$ cat src/rtl/uart_pkg.sv
// Shared UART definitions: transmitter FSM states, parity modes, parity helper.
package uart_pkg;

  typedef enum logic [2:0] {
    ST_IDLE,
    ST_START,
    ST_DATA,
    ST_PARITY,
    ST_STOP
  } tx_state_e;

  // Parity modes, shared with the receiver side.
  localparam int PARITY_NONE = 0;
  localparam int PARITY_ODD  = 1;
  localparam int PARITY_EVEN = 2;

  // Parity bit over the low nbits of d: even = XOR, odd = inverted XOR.
  function automatic logic parity_bit(input int mode, input logic [8:0] d, input int nbits);
    logic x;
    x = 1'b0;
    for (int i = 0; i < 9; i++)
      if (i < nbits) x = x ^ d[i];
    return (mode == PARITY_ODD) ? ~x : x;
  endfunction

endpackage

$ cat src/rtl/uart_tx_fifo.sv
// Small synchronous FIFO with registered count; read data is the head entry.
module uart_tx_fifo #(
  parameter int WIDTH = 8,
  parameter int DEPTH = 4
) (
  input  logic                       clk,
  input  logic                       reset,
  input  logic                       push,
  input  logic                       pop,
  input  logic [WIDTH-1:0]           wdata,
  output logic [WIDTH-1:0]           rdata,
  output logic [$clog2(DEPTH+1)-1:0] count,
  output logic                       full,
  output logic                       empty
);

  localparam int AW = $clog2(DEPTH);
  localparam int CW = $clog2(DEPTH+1);

  logic [WIDTH-1:0] mem [DEPTH];
  logic [AW-1:0]    wptr, rptr;
  logic             do_push, do_pop;

  assign full    = (count == CW'(DEPTH));
  assign empty   = (count == '0);
  assign do_push = push && !full;
  assign do_pop  = pop && !empty;
  assign rdata   = mem[rptr];

  // Storage array; contents need no reset since count gates every read.
  always_ff @(posedge clk)
    if (do_push) mem[wptr] <= wdata;

  // Pointers wrap naturally; simultaneous push/pop leaves count unchanged.
  always_ff @(posedge clk) begin
    if (reset) begin
      wptr  <= '0;
      rptr  <= '0;
      count <= '0;
    end else begin
      if (do_push) wptr <= wptr + AW'(1);
      if (do_pop)  rptr <= rptr + AW'(1);
      case ({do_push, do_pop})
        2'b10:   count <= count + CW'(1);
        2'b01:   count <= count - CW'(1);
        default: count <= count;
      endcase
    end
  end

endmodule

$ cat src/rtl/uart_tx.sv
// UART transmitter: buffered input, start / LSB-first data / optional parity / stop.
module uart_tx
  import uart_pkg::*;
#(
  parameter int DATA_BITS    = 8,
  parameter int STOP_BITS    = 1,
  parameter int PARITY       = 0,
  parameter int CLKS_PER_BIT = 1,
  parameter int FIFO_DEPTH   = 4
) (
  input  logic                            clk,
  input  logic                            reset,
  input  logic                            in_valid,
  input  logic [DATA_BITS-1:0]            in_data,
  output logic                            in_ready,
  output logic                            tx,
  output logic                            busy,
  output logic [$clog2(FIFO_DEPTH+1)-1:0] fifo_count
);

  localparam int CW = $clog2(CLKS_PER_BIT+1);
  localparam int BW = $clog2(DATA_BITS+1);
  localparam logic [CW-1:0] CLK_LAST  = CW'(CLKS_PER_BIT-1);
  localparam logic [BW-1:0] BIT_LAST  = BW'(DATA_BITS-1);
  localparam logic [BW-1:0] STOP_LAST = BW'(STOP_BITS-1);

  tx_state_e            state;
  logic [DATA_BITS-1:0] shreg;
  logic                 par_r;
  logic [CW-1:0]        clk_cnt;
  logic [BW-1:0]        bit_cnt;
  logic                 tx_r;
  logic [DATA_BITS-1:0] fifo_rdata;
  logic                 fifo_full, fifo_empty;
  logic                 push, pop, bit_end, stop_done;

  assign in_ready  = !fifo_full;
  assign push      = in_valid && in_ready;
  assign bit_end   = (clk_cnt == CLK_LAST);
  assign stop_done = (state == ST_STOP) && bit_end && (bit_cnt == STOP_LAST);
  // Pop when idle, or at the end of the last stop bit for a gapless next frame.
  assign pop       = ((state == ST_IDLE) || stop_done) && !fifo_empty;
  assign busy      = (state != ST_IDLE) || (fifo_count != '0);
  assign tx        = tx_r;

  uart_tx_fifo #(
    .WIDTH (DATA_BITS),
    .DEPTH (FIFO_DEPTH)
  ) u_fifo (
    .clk   (clk),
    .reset (reset),
    .push  (push),
    .pop   (pop),
    .wdata (in_data),
    .rdata (fifo_rdata),
    .count (fifo_count),
    .full  (fifo_full),
    .empty (fifo_empty)
  );

  // Frame sequencer: every bit is held CLKS_PER_BIT cycles; tx is registered.
  always_ff @(posedge clk) begin
    if (reset) begin
      state   <= ST_IDLE;
      tx_r    <= 1'b1;
      clk_cnt <= '0;
      bit_cnt <= '0;
      shreg   <= '0;
      par_r   <= 1'b0;
    end else begin
      case (state)
        ST_IDLE: begin
          tx_r    <= 1'b1;
          clk_cnt <= '0;
          bit_cnt <= '0;
          if (pop) begin
            shreg <= fifo_rdata;
            par_r <= parity_bit(PARITY, 9'(fifo_rdata), DATA_BITS);
            state <= ST_START;
            tx_r  <= 1'b0;
          end
        end
        ST_START: begin
          if (bit_end) begin
            clk_cnt <= '0;
            bit_cnt <= '0;
            state   <= ST_DATA;
            tx_r    <= shreg[0];
          end else clk_cnt <= clk_cnt + CW'(1);
        end
        ST_DATA: begin
          if (bit_end) begin
            clk_cnt <= '0;
            if (bit_cnt == BIT_LAST) begin
              bit_cnt <= '0;
              if (PARITY != PARITY_NONE) begin
                state <= ST_PARITY;
                tx_r  <= par_r;
              end else begin
                state <= ST_STOP;
                tx_r  <= 1'b1;
              end
            end else begin
              bit_cnt <= bit_cnt + BW'(1);
              shreg   <= shreg >> 1;
              tx_r    <= shreg[1];
            end
          end else clk_cnt <= clk_cnt + CW'(1);
        end
        ST_PARITY: begin
          if (bit_end) begin
            clk_cnt <= '0;
            bit_cnt <= '0;
            state   <= ST_STOP;
            tx_r    <= 1'b1;
          end else clk_cnt <= clk_cnt + CW'(1);
        end
        ST_STOP: begin
          if (bit_end) begin
            clk_cnt <= '0;
            if (bit_cnt == STOP_LAST) begin
              bit_cnt <= '0;
              if (pop) begin
                shreg <= fifo_rdata;
                par_r <= parity_bit(PARITY, 9'(fifo_rdata), DATA_BITS);
                state <= ST_START;
                tx_r  <= 1'b0;
              end else begin
                state <= ST_IDLE;
                tx_r  <= 1'b1;
              end
            end else bit_cnt <= bit_cnt + BW'(1);
          end else clk_cnt <= clk_cnt + CW'(1);
        end
        default: begin
          state <= ST_IDLE;
          tx_r  <= 1'b1;
        end
      endcase
    end
  end

endmodule

$ cat config.mk
export PLATFORM = asap7
export DESIGN_NAME = uart_tx
export DESIGN_NICKNAME = d
export VERILOG_FILES = /design/src/rtl/uart_pkg.sv /design/src/rtl/uart_tx_fifo.sv /design/src/rtl/uart_tx.sv
export SDC_FILE = /design/constraint.sdc
export NUM_CORES = 1
export LEC_CHECK = 0
export BUFFER_PORTS_ARGS = -buffer_cell BUFx2_ASAP7_75t_R
export CAP_MARGIN = 20
export CORE_ASPECT_RATIO = 1.2
export CORE_MARGIN = 1
export CORE_UTILIZATION = 55
export CORNER = TC
export DETAILED_ROUTE_END_ITERATION = 8
export PLACE_DENSITY = 0.75
export SLEW_MARGIN = 25
export SYNTH_ARGS = -nofsm -noshare
export SYNTH_HDL_FRONTEND = slang
export SYNTH_HIERARCHICAL = 1
export SYNTH_MINIMUM_KEEP_SIZE = 0
export SYNTH_SLANG_ARGS = --single-unit
$ cat constraint.sdc
# times in ps, capacitances in fF
create_clock -name clk -period 400 [get_ports clk]
set_input_delay 80 -clock clk [delete_from_list [all_inputs] [get_ports clk]]
set_output_delay 80 -clock clk [all_outputs]
set_load 1 [all_outputs]
**Word-level counts from Yosys, hierarchy flattened**

Memory sizes are Yosys's and may differ from the RTL's. A register that Yosys moved wholly into a read port is not among the register bits.
Cells that the tools add are included.

- Bits in latches: 0
- Word-level logic and storage cells: 94
- Input bits: 11
- Register bits: 24
- ROM bits: 0
- Memories kept: 1
- Output and inout port bits: 6
- RAM bits: 32

- Mux-type cells: 36
- Bitwise logic cells: 1
- Add/subtract/negate cells: 6
- Divide/modulo/power cells: 0
- Shift-type cells: 0
- Multipliers: 0
- Reductions and logical operators: 25
- Eq/ne operators: 17
- Order comparisons: 0

Memory list:

| name | words | bits a word | read ports | clocked after memory_dff | wr ports | line | RTL |
|---|---|---|---|---|---|---|---|
| u_fifo.mem | 4 | 8 | 1 | 1 | 1 | uart_tx_fifo.sv:20 | `logic [WIDTH-1:0] mem [DEPTH];` |

Operators by type and width:

| kind | number |
|---|---|
| 8-bit 2-to-1 mux | 5 |
| 8-bit case mux with 3 select lines | 1 |
| 3-bit 2-to-1 mux | 7 |
| 4-bit 2-to-1 mux | 5 |
| 4-bit case mux with 4 select lines | 1 |
| 3-bit case mux with 5 select lines | 1 |
| 2-bit != test (second input constant) | 7 |
| 1-bit 2-to-1 mux | 11 |
| 5-bit AND reduction | 2 |
| 3-bit nonzero test | 3 |
| 7-bit AND reduction | 1 |
| 3-bit by 2-bit equality test with 1-bit output (second input constant) | 2 |
| 3-bit equality test (second input constant) | 2 |
| 1-bit logical AND | 6 |
| 3-bit logical NOT | 2 |
| 3-bit case mux with 2 select lines | 1 |
| 1-bit case mux with 5 select lines | 1 |
| 2-bit by 1-bit adder with 2-bit output (second input constant) | 2 |
| 4-bit by 1-bit adder with 4-bit output (second input constant) | 1 |
| 4-bit by 3-bit equality test with 1-bit output (second input constant) | 1 |
| 4-bit logical NOT | 1 |
| 2-bit 2-to-1 mux | 2 |
| 2-bit by 1-bit != test with 1-bit output (second input constant) | 2 |
| 4-bit AND reduction | 1 |
| 14 further kinds | 17 |

**Longest topological paths before layout**

Gate-level depths: netlist of the first run.

- Word-level depth: 9
- Gate-level depth with buffers: 10
- Mapped depth without buffers: 8

**Cells and area by module**

Netlist of the first run, hierarchy kept.

Modules (own cells, without submodules):

| module | area an instance (sq um) | instances | cells each | sequential area each (sq um) |
|---|---|---|---|---|
| uart_tx_fifo | 28.970 | 1 | 230 | 11.956 |
| uart_tx | 16.257 | 1 | 126 | 4.666 |

**Least setup slack after synthesis of the first run**

OpenSTA, ideal clock, no wires.

- Path type: flip-flop to flip-flop
- Start: reg u_fifo.count[0]
- End: mem u_fifo.mem[0][5]
- Stages on the path, launching flop included: 11
- Path buffers: 2
- Slack: 99.6 ps
- Arrival time: 282.7 ps
- Required time: 382.3 ps
- Cell sequence: DFFHQNx1 -> BUFx6f -> AND2x2 -> AND2x2 -> INVx1 -> AND2x2 -> AND3x1 -> OAI21x1 -> BUFx3 -> NAND2x1 -> OA21x2

- Longest elaborated chain between the ends: 6

Ends and longest elaborated chain:

| item | line | RTL |
|---|---|---|
| start, declared | uart_tx_fifo.sv:12 | `output logic [$clog2(DEPTH+1)-1:0] count,` |
| start signal, assigned | uart_tx_fifo.sv:44 | `2'b10: count <= count + CW'(1);` |
| start signal, assigned | uart_tx_fifo.sv:45 | `2'b01: count <= count - CW'(1);` |
| start signal, assigned | uart_tx_fifo.sv:46 | `default: count <= count;` |
| 3-bit equality test | uart_tx_fifo.sv:24 | `assign full = (count == CW'(DEPTH));` |
| named net fifo_full | uart_tx.sv:34 | `logic fifo_full, fifo_empty;` |
| 1-bit logical NOT | uart_tx.sv:37 | `assign in_ready = !fifo_full;` |
| named net in_ready | uart_tx.sv:15 | `output logic in_ready,` |
| 1-bit logical AND | uart_tx.sv:38 | `assign push = in_valid && in_ready;` |
| named net push | uart_tx.sv:35 | `logic push, pop, bit_end, stop_done;` |
| 1-bit logical AND | uart_tx_fifo.sv:26 | `assign do_push = push && !full;` |
| 1-bit 2-to-1 mux | uart_tx_fifo.sv:32 | `if (do_push) mem[wptr] <= wdata;` |
| 1-bit 2-to-1 mux (implied by the code) | uart_tx_fifo.sv:32 |  |
| end, declared | uart_tx_fifo.sv:20 |  |

The timed path passes the listed nets, and every way through them passes these cells.

**Worst setup path after layout of the first run**

- Start: reg state[2]
- End: out busy

- Longest elaborated chain between the ends: 2

Ends and longest elaborated chain:

| item | line | RTL |
|---|---|---|
| start, declared | uart_tx.sv:27 | `tx_state_e state;` |
| start signal, assigned | uart_tx.sv:64 | `state <= ST_IDLE;` |
| start signal, assigned | uart_tx.sv:79 | `state <= ST_START;` |
| start signal, assigned | uart_tx.sv:87 | `state <= ST_DATA;` |
| 3-bit nonzero test | uart_tx.sv:43 | `assign busy = (state != ST_IDLE) \|\| (fifo_count != '0);` |
| 1-bit logical OR | uart_tx.sv:43 |  |
| end, declared | uart_tx.sv:17 | `output logic busy,` |

Every way passes these cells.

==> impl_results.md, run 1 <==
* Outcome: finished clean
* Final count of hold timing violations at 0
* Input/output buffers at 16
* CTS Buffer Depth at 2
* Syn avg cell area at 0.127 um^2
* Cells after Synth at 356
* Crit Path Category: reg -> out
* M4 wire len at 38 um
* Clock sinks at 57
* Via count at 2837
* Yosys warns at 33
* CP Max Fanout at 10
* Cts repair resizes at 0
* Clock network fraction of design power at 18.3%
* Gr usage total at 7.55%
* Sw Ratio at 32.9%
* Hold buffer count at cts at 0
* Area growth syn-to-layout at 4.80%
* Antenna diode count at 0
* TNS Setup at 0 ps
* XOR/XNOR Fraction of Synth Area at 1.84%
* Minimum clock period at 346 ps
* Synth unique cells at 39
* Starting DRC count in detailed routing at 39
* Leak pwr at 38.1 nW
* Simple-Gate Fraction of Synth Area at 20.2%
* Worst rel slew slack at 53.9%
* Core area at 79.8 um^2
* Power Dens Cells at 13400 mW/mm^2
* Final GP Congestion at 0.541
* CP Buf/Inv Count at 2
* Largest net degree at the start of global routing at 25
* WL M2 at 287 um
* Avg Vias per Cell at 6.45
* Async SR Flop Fraction at 0%
* Slowest cell on crit path: DFFHQNx1
* M3 routed WL at 348 um
* Mapped Area at 45.2 um^2
* VDD IR max at 0.00257 V
* Fillers at 428
* Root buffer cell: BUFx2
* RSZ-0062 raised after global routing: false
* DR WL/cell at 1.58 um
* Htree depth at 3
* DRC Markers at 0
* Initial Util at 56.7%
* MaxCap Viol Count at 0
* Adder-cell share of the synthesized area at 0%
* Nets@finish at 374
* Worst Hold Class: in -> reg
* Place WS at 63.0 ps
* # IOs at 17
* Cts bufs inserted at 9
* Hold wc startpoint: in_data[6]
* Antenna-violating nets left at 0
* Logic pwr share at 35.5%
* Startpoint Class: flip-flop
* Worst skew pair latency at 62 ps
* FP Rows at 36
* Post-synth net total at 367
* Seq/Total Area, Yosys at 36.8%
* Period utilization at 86.5%
* Max frequency at 2.89 GHz
* Max incr delay on CP at 91 ps
* Final worst setup slack at 53.8 ps
* WP data required at 320 ps
* First-pass GRT wire length at 1190 um
* Drt pass-1 iters at 3
* Crit end category: output pin
* Number of global-route vias before repair at 2683
* Cell internal pwr at 0.000427 W
* Clk slew on worst S/H paths at 30 ps
* Slew @ Worst Pin at 147 ps
* Top_reg_cell synth: DFFHQNx1
* Worst setup path startpoint: state[2]$_SDFFE_PP0P_
* Compound-cell area share of the yosys netlist at 29.6%
* Wirelength, routed at 696 um
* Clock Skew at 6.21 ps
* CTS tree: built
* Total net switching power at 0.000210 W
* Max-slew violations at 0
* Worst R2R Start: u_fifo/count[2]$_SDFFE_PP0P_
* Worst Path Arrival at 266 ps
* DIE HEIGHT at 11.9 um
* Aggregate global routing overflow at 0
* HPWL after detailed placement at 496 um
* CP Cell Sequence: INVx1 -> OR5x1 -> BUFx2
* Reg power frac at 46.3%
* Largest family of logic cells by synthesized area: compound AO/OA/AOI/OAI gates
* Full die area at 123 um^2
* #FFs+latches synth at 57
* Final setup fails at 0
* Share of cells above drive strength 1 at 28.5%
* Die Span X at 10.3 um
* Largest delay contributor family on the critical path: flip-flops
* Post-CTS Setup Bufs at 0
==> state kept, by name, summed over array words and instances (netlist names), named ones only <==
register and cells:
u_fifo/rptr 2, u_fifo/count 3, state 3, u_fifo/mem 32, shreg 8, u_fifo/wptr 2, tx 1, bit_cnt 4
==> synthesized netlist by cell type (3+ instances only) <==
master	instances	area share, %
AND2x2	7	1.4
AND3x1	19	3.7
AO21x1	39	7.5
AO21x2	3	0.68
AOI211x1	15	5.8
AOI21x1	10	2.6
BUFx2	10	1.6
BUFx6f	10	3.2
DFFHQNx1	57	37
INVx1	50	4.8
NAND2x1	31	6.0
NOR2x1	22	4.3
OA211x2	13	3.4
OA21x2	28	6.3
OAI21x1	4	1.0
OR2x2	4	0.77
OR3x1	5	0.97
XNOR2x2	3	1.1
==> layout by cell type (no fill, tap or decap), types with 2 or more instances in the layout <==
master	count
AOI21x1	10
INVx1	50
NAND2x2	2
AO21x2	3
OR3x1	5
AND3x1	19
BUFx10	2
AO21x1	39
AND2x2	7
OAI21x1	4
OA211x2	13
BUFx2	28
NAND2x1	31
OR2x2	4
NOR2x1	22
AOI211x1	15
OR4x1	2
DFFHQNx1	57
BUFx3	5
OR5x1	2
XNOR2x2	3
OA21x2	28
==> per-layer routing <==
layer | part of all wire [%] | up-vias | global-route usage [%]
M3 | 50 | 109 | 15.7
M5 | 3.2 | 0 | 3.49
M2 | 41 | 1505 | 15.7
M6 | 0 | 0 | 0
M7 | 0 | - | 0
M4 | 5.5 | 25 | 1.96
M1 | - | 1198 | -
==> per-stage QoR <==
stage	hold slack [ps]	cells	area [um^2]	utilization (%)	power, W
global route	33.5	440	47.4	59.4	0.000659
detailed placement	65.6	424	45.9	57.6	0.000528
CTS	37.6	440	47.4	59.4	0.000639
finish	40.1	440	47.4	59.4	0.000636
global placement	65.7	424	45.9	57.6	0.000525
floorplan	64.3	356	45.2	-	0.000520
==> cell type report <==
type | count | area, um^2 | share of cell area [%]
multi-input combinational | 223 | 23.4 | 49.3
inverter | 51 | 2.25 | 4.74
clock inverter | 1 | 0.0729 | 0.154
clock buffer | 15 | 1.40 | 2.95
sequential | 57 | 16.6 | 35.1
timing repair buffer | 21 | 1.60 | 3.38
tap | 72 | 2.10 | 4.43
==> final timing paths <==
kind	endpoint	slack, ps	cells past startpoint
max	busy	54	3
min reg2reg	u_fifo/mem[0][5]$_DFFE_PP_	65	2
max reg2reg	u_fifo/rptr[1]$_SDFFE_PP0P_	55	7
min	u_fifo/mem[3][6]$_DFFE_PP_	40	2
==> power by group through the flow <==
stage,clock network (W),registers [W],logic (W)
final,0.000116,0.000294,0.000226
after global routing,0.000123,0.000298,0.000238
after CTS,0.000118,0.000295,0.000226
after detailed placement,0,0.000302,0.000226
after global placement,0,0.000302,0.000223
after floorplan,0,0.000293,0.000227
==> logic make-up after synthesis <==
family | Yosys count
AND/OR/NAND/NOR | 100
XOR/XNOR | 5
flip-flops | 57
AO/OA/AOI/OAI | 118
buffers and inverters | 76
==> worst register-to-register path: stages, from the launching register on <==
cell	delay (ps)
DFFHQNx1	89
AND3x2	55
INVx1	14
OA211x2	66
INVx1	34
OR3x2	29
XOR2x1	24
AND2x4	22
No activity file was read; power rests on OpenSTA's default activity.
==> run 2: changes to the inputs <==
--- a/config.mk
+++ b/config.mk
@@ -9,10 +9,10 @@
 export CAP_MARGIN = 20
 export CORE_ASPECT_RATIO = 1.2
 export CORE_MARGIN = 1
-export CORE_UTILIZATION = 55
+export CORE_UTILIZATION = 61
 export CORNER = TC
 export DETAILED_ROUTE_END_ITERATION = 8
-export PLACE_DENSITY = 0.75
+export PLACE_DENSITY = 0.81
 export SLEW_MARGIN = 25
 export SYNTH_ARGS = -nofsm -noshare
 export SYNTH_HDL_FRONTEND = slang
==> run 2 against run 1 <==
Effect of this change:
- via count increased by 1.2%
- final area decreased by 0.46%
- clock skew grew 0.39 ps
- maximum frequency shrank 0.22%
- clock power about the same
- final cell count decreased by 1.6%
- worst hold slack improved by 0.98 ps
- sequential power about the same
- non-clock buffer count down 1
- largest cell class unchanged
- highest routed layer unchanged
==> impl_results.md, run 2 (same netlist as run 1, synthesis figures left out) <==
* CP Buf/Inv Count at 2 (unchanged)
* Area after DPL at 45.7 um^2 (-0.44%)
* Commonest non-fill, non-tap cell in the layout: DFFHQNx1
* Worst Hold Class: in -> reg
* RSZ-0062 raised after global routing: false
* Clk slew on worst S/H paths at 32 ps (+2 ps)
* Number of flip-flops under the largest register name at 32 (unchanged)
* Period utilization at 86.7% (+0.19 points)
* Reg2reg setup slack at 59 ps (+4 ps)
* Starting DRC count in detailed routing at 64 (+64%)
* Antenna diode count at 0 (unchanged)
* Place WS at 62.8 ps (-0.278 ps)
* DRC Markers at 0 (unchanged)
* WP data required at 320 ps (about the same)
* Share of cells above drive strength 1 at 27.9% (-0.59 points)
* Nets@finish at 373 (-0.27%)
* CP Cell Sequence: INVx1 -> OR5x1 -> BUFx2
* Avg Vias per Cell at 6.63 (+2.8%)
* Gr usage total at 7.99% (+0.44 points)
* Initial Util at 62.9% (+6.2 points)
* TNS Setup at 0 ps (unchanged)
* Crit Path Category: reg -> out
* Drt pass-1 iters at 4 (+1)
* Max-slew violations at 0 (unchanged)
* Full die area at 113 um^2 (-8.1%)
* Final Cell Area at 47.2 um^2 (-0.46%)
* Clock sinks at 57 (unchanged)
* Die Span X at 9.86 um (-4.1%)
* WL M2 at 284 um (-1.0%)
* Slowest cell on crit path: DFFHQNx1
* Top sig layer: M5
* Clock Skew at 6.60 ps (+0.387 ps)
* Antenna-violating nets left at 0 (unchanged)
* Outcome: finished clean
* Wirelength, routed at 698 um (+0.29%)
* FP Rows at 34 (-5.6%)
* DR WL/cell at 1.61 um (+1.9%)
* Biggest register: u_fifo/mem
* Final setup fails at 0 (unchanged)
* Largest delay contributor family on the critical path: flip-flops
* Regs by FF count: u_fifo/mem: 32 flops, shreg: 8 flops, bit_cnt: 4 flops
* Worst Path Arrival at 267 ps (about the same)
* Max frequency at 2.88 GHz (-0.22%)
* Power Dens Cells at 13600 mW/mm^2 (+0.99%)
* Worst rel slew slack at 53.0% (-0.95 points)
* Leak pwr at 38.0 nW (-0.19%)
* Most frequent cells in the layout: DFFHQNx1, INVx1, AO21x1, NAND2x1, OA21x2
* Largest net degree at the start of global routing at 27 (+8.0%)
* Root buffer cell: BUFx2
* Final GP Congestion at 0.561 (+3.6%)
* Input/output buffers at 16 (unchanged)
* Htree depth at 3 (unchanged)
* Core area at 71.9 um^2 (-9.9%)
* HPWL after detailed placement at 490 um (-1.3%)
* CTS Buffer Depth at 2 (unchanged)
* Final std cells w/o fill at 433 (-1.6%)
* Minimum clock period at 347 ps (+0.774 ps)
* Area growth syn-to-layout at 4.32%
* Slew @ Worst Pin at 150 ps (+3.03 ps)
* Final core occ at 65.6% (+6.2 points)
* CTS tree: built
* Startpoint Class: flip-flop
* MaxCap Viol Count at 0 (unchanged)
* Hold buffer count at cts at 0 (unchanged)
* Cts bufs inserted at 9 (unchanged)
* Final count of hold timing violations at 0 (unchanged)
* Post-CTS Setup Bufs at 0 (unchanged)
* Aggregate global routing overflow at 0 (unchanged)
* Cts repair resizes at 0 (unchanged)
* Placed Cells at 419 (-1.2%)
* Via count at 2871 (+1.2%)
* CP Max Fanout at 10 (unchanged)
* First-pass GRT wire length at 1180 um (-1.2%)
* DIE HEIGHT at 11.4 um (-4.2%)
* M3 routed WL at 351 um (+0.86%)
* VDD IR max at 0.00339 V (+32%)
* Crit end category: output pin
* Worst skew pair latency at 62 ps (about the same)
* Max incr delay on CP at 91 ps (about the same)
* # IOs at 17 (unchanged)
* Final worst setup slack at 53.0 ps (-0.774 ps)
* Number of global-route vias before repair at 2681 (-0.075%)
* M4 wire len at 42 um (+11%)
run 2: worst paths after layout:
kind,start,to,cells past startpoint
setup / recovery,state[2]$_SDFFE_PP0P_,busy,3
hold / removal,in_data[2],u_fifo/mem[3][2]$_DFFE_PP_,2
setup reg to reg,u_fifo/count[0]$_SDFFE_PP0P_,u_fifo/mem[0][4]$_DFFE_PP_,8
hold reg to reg,u_fifo/mem[0][0]$_DFFE_PP_,u_fifo/mem[0][0]$_DFFE_PP_,2
run 2: per-stage QoR:
stage,total power [W],hold slack (ps)
final,0.000640,41.1
after global routing,0.000662,34.9
after CTS,0.000641,38.1
after detailed placement,0.000527,65.8
after global placement,0.000524,65.9
after floorplan,0.000520,64.3
run 2: metal layers:
layer / global-route usage, % / vias up
M2: 17.5 / 1546
M5: 2.96 / 0
M6: 0 / 0
M7: 0 / -
M3: 16.0 / 108
M1: - / 1194
M4: 2.58 / 23
run 2: final cells by class:
type	count	area [um^2]
fillers	391	24.7
multi-input cells	223	23.4
flip-flops and latches	57	16.6
inverters	51	2.25
well taps	68	1.98
repair buffers	20	1.52
clock buffers	13	1.39
clock inverters	1	0.0729
run 2: where the power goes:
group          internal (W)  switching, W
sequential         0.000256     0.0000397
clock             0.0000592     0.0000603
combinational      0.000115      0.000110
total              0.000430      0.000210
==> run 3: changes to the inputs <==
--- a/config.mk
+++ b/config.mk
@@ -5,9 +5,10 @@
 export SDC_FILE = /design/constraint.sdc
 export NUM_CORES = 1
 export LEC_CHECK = 0
+export ABC_AREA = 1
 export BUFFER_PORTS_ARGS = -buffer_cell BUFx2_ASAP7_75t_R
 export CAP_MARGIN = 20
-export CORE_ASPECT_RATIO = 1.2
+export CORE_ASPECT_RATIO = 2
 export CORE_MARGIN = 1
 export CORE_UTILIZATION = 61
 export CORNER = TC
==> run 3 against run 2 <==
Effect of this change:
- die area up 2.9%
- maximum frequency up 0.53%
- global-route usage up 0.54 points
- sequential power up 19%
- core utilization up 0.24 points
- synthesized cell count down 2.8%
- first-iteration DRC count down 30%
- synthesized area up 1.4%
- clock power up 14%
- largest cell class unchanged
==> impl_results.md, run 3 <==
* Core area at 74.1 um^2 (+3.1%)
* Input/output buffers at 16 (unchanged)
* Outcome: finished clean
* DIE HEIGHT at 14.3 um (+25%)
* Final std cells w/o fill at 451 (+4.2%)
* Most common cell in the netlist: DFFHQNx1
* Root buffer cell: BUFx4
* Post-CTS Setup Bufs at 0 (unchanged)
* Avg Vias per Cell at 6.14 (-7.4%)
* Antenna diode count at 0 (unchanged)
* Syn avg cell area at 0.133 um^2 (+4.4%)
* Most frequent cells in the layout: DFFHQNx1, NAND2x1, OA21x2, AO21x1, INVx1
* Synth unique cells at 26 (-33%)
* Clock sinks at 57 (unchanged)
* Worst Hold Class: in -> reg
* CTS Buffer Depth at 2 (unchanged)
* Drt pass-1 iters at 3 (-1)
* Final core occ at 65.9% (+0.24 points)
* Top_reg_cell synth: DFFHQNx1
* Via count at 2769 (-3.6%)
* VDD IR max at 0.00415 V (+23%)
* Full die area at 116 um^2 (+2.9%)
* Worst rel slew slack at 53.4% (+0.45 points)
* Footprint of the multi-input gates at 24.8 um^2 (+6.3%)
* Regs by FF count: u_fifo/mem: 32 flops, shreg: 8 flops, bit_cnt: 4 flops
* First-pass GRT wire length at 1250 um (+6.1%)
* Top cells by count, synth: DFFHQNx1, NAND2x1, OA21x2
* Commonest non-fill, non-tap cell in the layout: DFFHQNx1
* Reg area at 16.6 um^2 (unchanged)
* Area growth syn-to-layout at 6.48%
* Cells after Synth at 346 (-2.8%)
* DR WL/cell at 1.61 um (+0.14%)
* Final GP Congestion at 0.550 (-2.0%)
* RSZ-0062 raised after global routing: false
* Final count of hold timing violations at 0 (unchanged)
* Clk slew on worst S/H paths at 20 ps (-11 ps)
* Seq/Total Area, Yosys at 36.2% (-0.51 points)
* Post-synth top area cell: DFFHQNx1
* Yosys warns at 33 (unchanged)
* Mapped Area at 45.9 um^2 (+1.4%)
* Cts repair resizes at 0 (unchanged)
* Initial Util at 61.9% (-1.1 points)
* Biggest register: u_fifo/mem
* Starting DRC count in detailed routing at 45 (-30%)
* Antenna-violating nets left at 0 (unchanged)
* Share of cells above drive strength 1 at 26.6% (-1.4 points)
* Final setup fails at 0 (unchanged)
* Die Span X at 8.13 um (-18%)
* Yosys top cell area share at 36.2% (-0.51 points)
* Wirelength, routed at 728 um (+4.3%)
* Number of flip-flops under the largest register name at 32 (unchanged)
* Crit end category: output pin
* Worst skew pair latency at 61 ps (-2 ps)
* WP data required at 320 ps (about the same)
* Power Dens Cells at 19300 mW/mm^2 (+42%)
* Aggregate global routing overflow at 0 (unchanged)
* Gr usage total at 8.53% (+0.54 points)
* Async SR Flop Fraction at 0% (unchanged)
* HPWL after detailed placement at 558 um (+14%)
* Max frequency at 2.90 GHz (+0.53%)
* Largest net degree at the start of global routing at 18 (-33%)
* Crit Path Category: reg -> out
* Number of global-route vias before repair at 2840 (+5.9%)
* #FFs+latches synth at 57 (unchanged)
* Cts bufs inserted at 9 (unchanged)
* DRC Markers at 0 (unchanged)
* Fillers at 410 (+4.9%)
* # IOs at 17 (unchanged)
* Nets@finish at 369 (-1.1%)
* Worst Path Arrival at 265 ps (-2 ps)
* Htree depth at 3 (unchanged)
* Period utilization at 86.3% (-0.46 points)
* FP Rows at 45 (+32%)
* Leak pwr at 39.0 nW (+2.7%)
* Placed Cells at 437 (+4.3%)
* Post-synth net total at 357 (-2.7%)
* CP Max Fanout at 7 (-3)
* Max-slew violations at 0 (unchanged)
* Startpoint Class: flip-flop
* TNS Setup at 0 ps (unchanged)
* CTS tree: built
* MaxCap Viol Count at 0 (unchanged)
* Minimum clock period at 345 ps (-1.83 ps)
* Largest cells by area after synthesis: DFFHQNx1, NAND2x1, OA21x2
* Hold buffer count at cts at 0 (unchanged)
* Clock Skew at 3.61 ps (-2.99 ps)
* Slew @ Worst Pin at 149 ps (-1.43 ps)
run 3: cell types whose count changed after synthesis, moves of 6 or more:
cell / previous run / this run
NAND2x1: 31 / 55
BUFx6f: 10 / 4
AOI211x1: 15 / 1
NOR2x1: 22 / 14
OA211x2: 13 / 0
OAI21x1: 4 / 23
OA21x2: 28 / 39
INVx1: 50 / 28
AOI21x1: 10 / 20
AND3x1: 19 / 4
NAND3x1: 0 / 20
run 3: final timing paths:
check	slack [ps]	from	depth (start not counted)	to
max	55	state[1]$_SDFFE_PP0P_	3	busy
min	46	in_data[3]	2	u_fifo/mem[1][3]$_DFFE_PP_
max reg2reg	64	u_fifo/count[0]$_SDFFE_PP0P_	8	u_fifo/mem[3][4]$_DFFE_PP_
min reg2reg	66	u_fifo/mem[2][5]$_DFFE_PP_	2	u_fifo/mem[2][5]$_DFFE_PP_
run 3: layout make-up:
type	count	area share (%)
clock buffer	13	3.37
tap	90	5.37
sequential	57	34.0
timing repair buffer	19	2.93
inverter	34	3.31
clock inverter	1	0.149
multi-input combinational	237	50.8
run 3: metrics by stage:
stage | setup WS (ps) | area [um^2] | hold slack, ps | power [W]
5_1_grt | 46.2 | 48.8 | 43.1 | 0.000976
6_report | 54.9 | 48.8 | 45.9 | 0.000941
3_5_place_dp | 63.7 | 47.1 | 65.2 | 0.000812
3_3_place_gp | 69.7 | 47.1 | 65.1 | 0.000806
4_1_cts | 53.8 | 48.8 | 45.1 | 0.000945
2_1_floorplan | 74.9 | 45.9 | 63.3 | 0.000789
run 3: cell families (layout without fill, tap and decap cells):
| group | after synthesis | count (layout) | synth area share (%) |
|---|---|---|---|
| AO/OA/AOI/OAI | 119 | 119 | 26.9 |
| AND/OR/NAND/NOR | 116 | 116 | 26.5 |
| flip-flops | 57 | 57 | 36.2 |
| buffers and inverters | 52 | 67 | 9.63 |
| XOR/XNOR | 2 | 2 | 0.699 |
run 3: worst max-delay path: stages (launching register included):
cell      delay, ps
DFFHQNx1         99
NAND2x1          35
OR5x1            48
BUFx2            22
run 3: report_power, final:
group	switching (W)	total [W]	internal [W]	leakage [nW]
Clock	0.0000592	0.000136	0.0000770	2.21
Combinational	0.000255	0.000455	0.000200	24.0
Sequential	0.0000555	0.000350	0.000295	12.8
run 3: layer usage:
layer	GRT usage [%]	vias up	share of wire (%)	wire length, um
M1	-	1166	-	-
M2	14.3	1491	32	230
M3	20.8	88	62	448
M4	2.38	24	3.8	28
M5	3.21	0	2.6	19
M6	0	0	0	0
M7	0	-	0	0
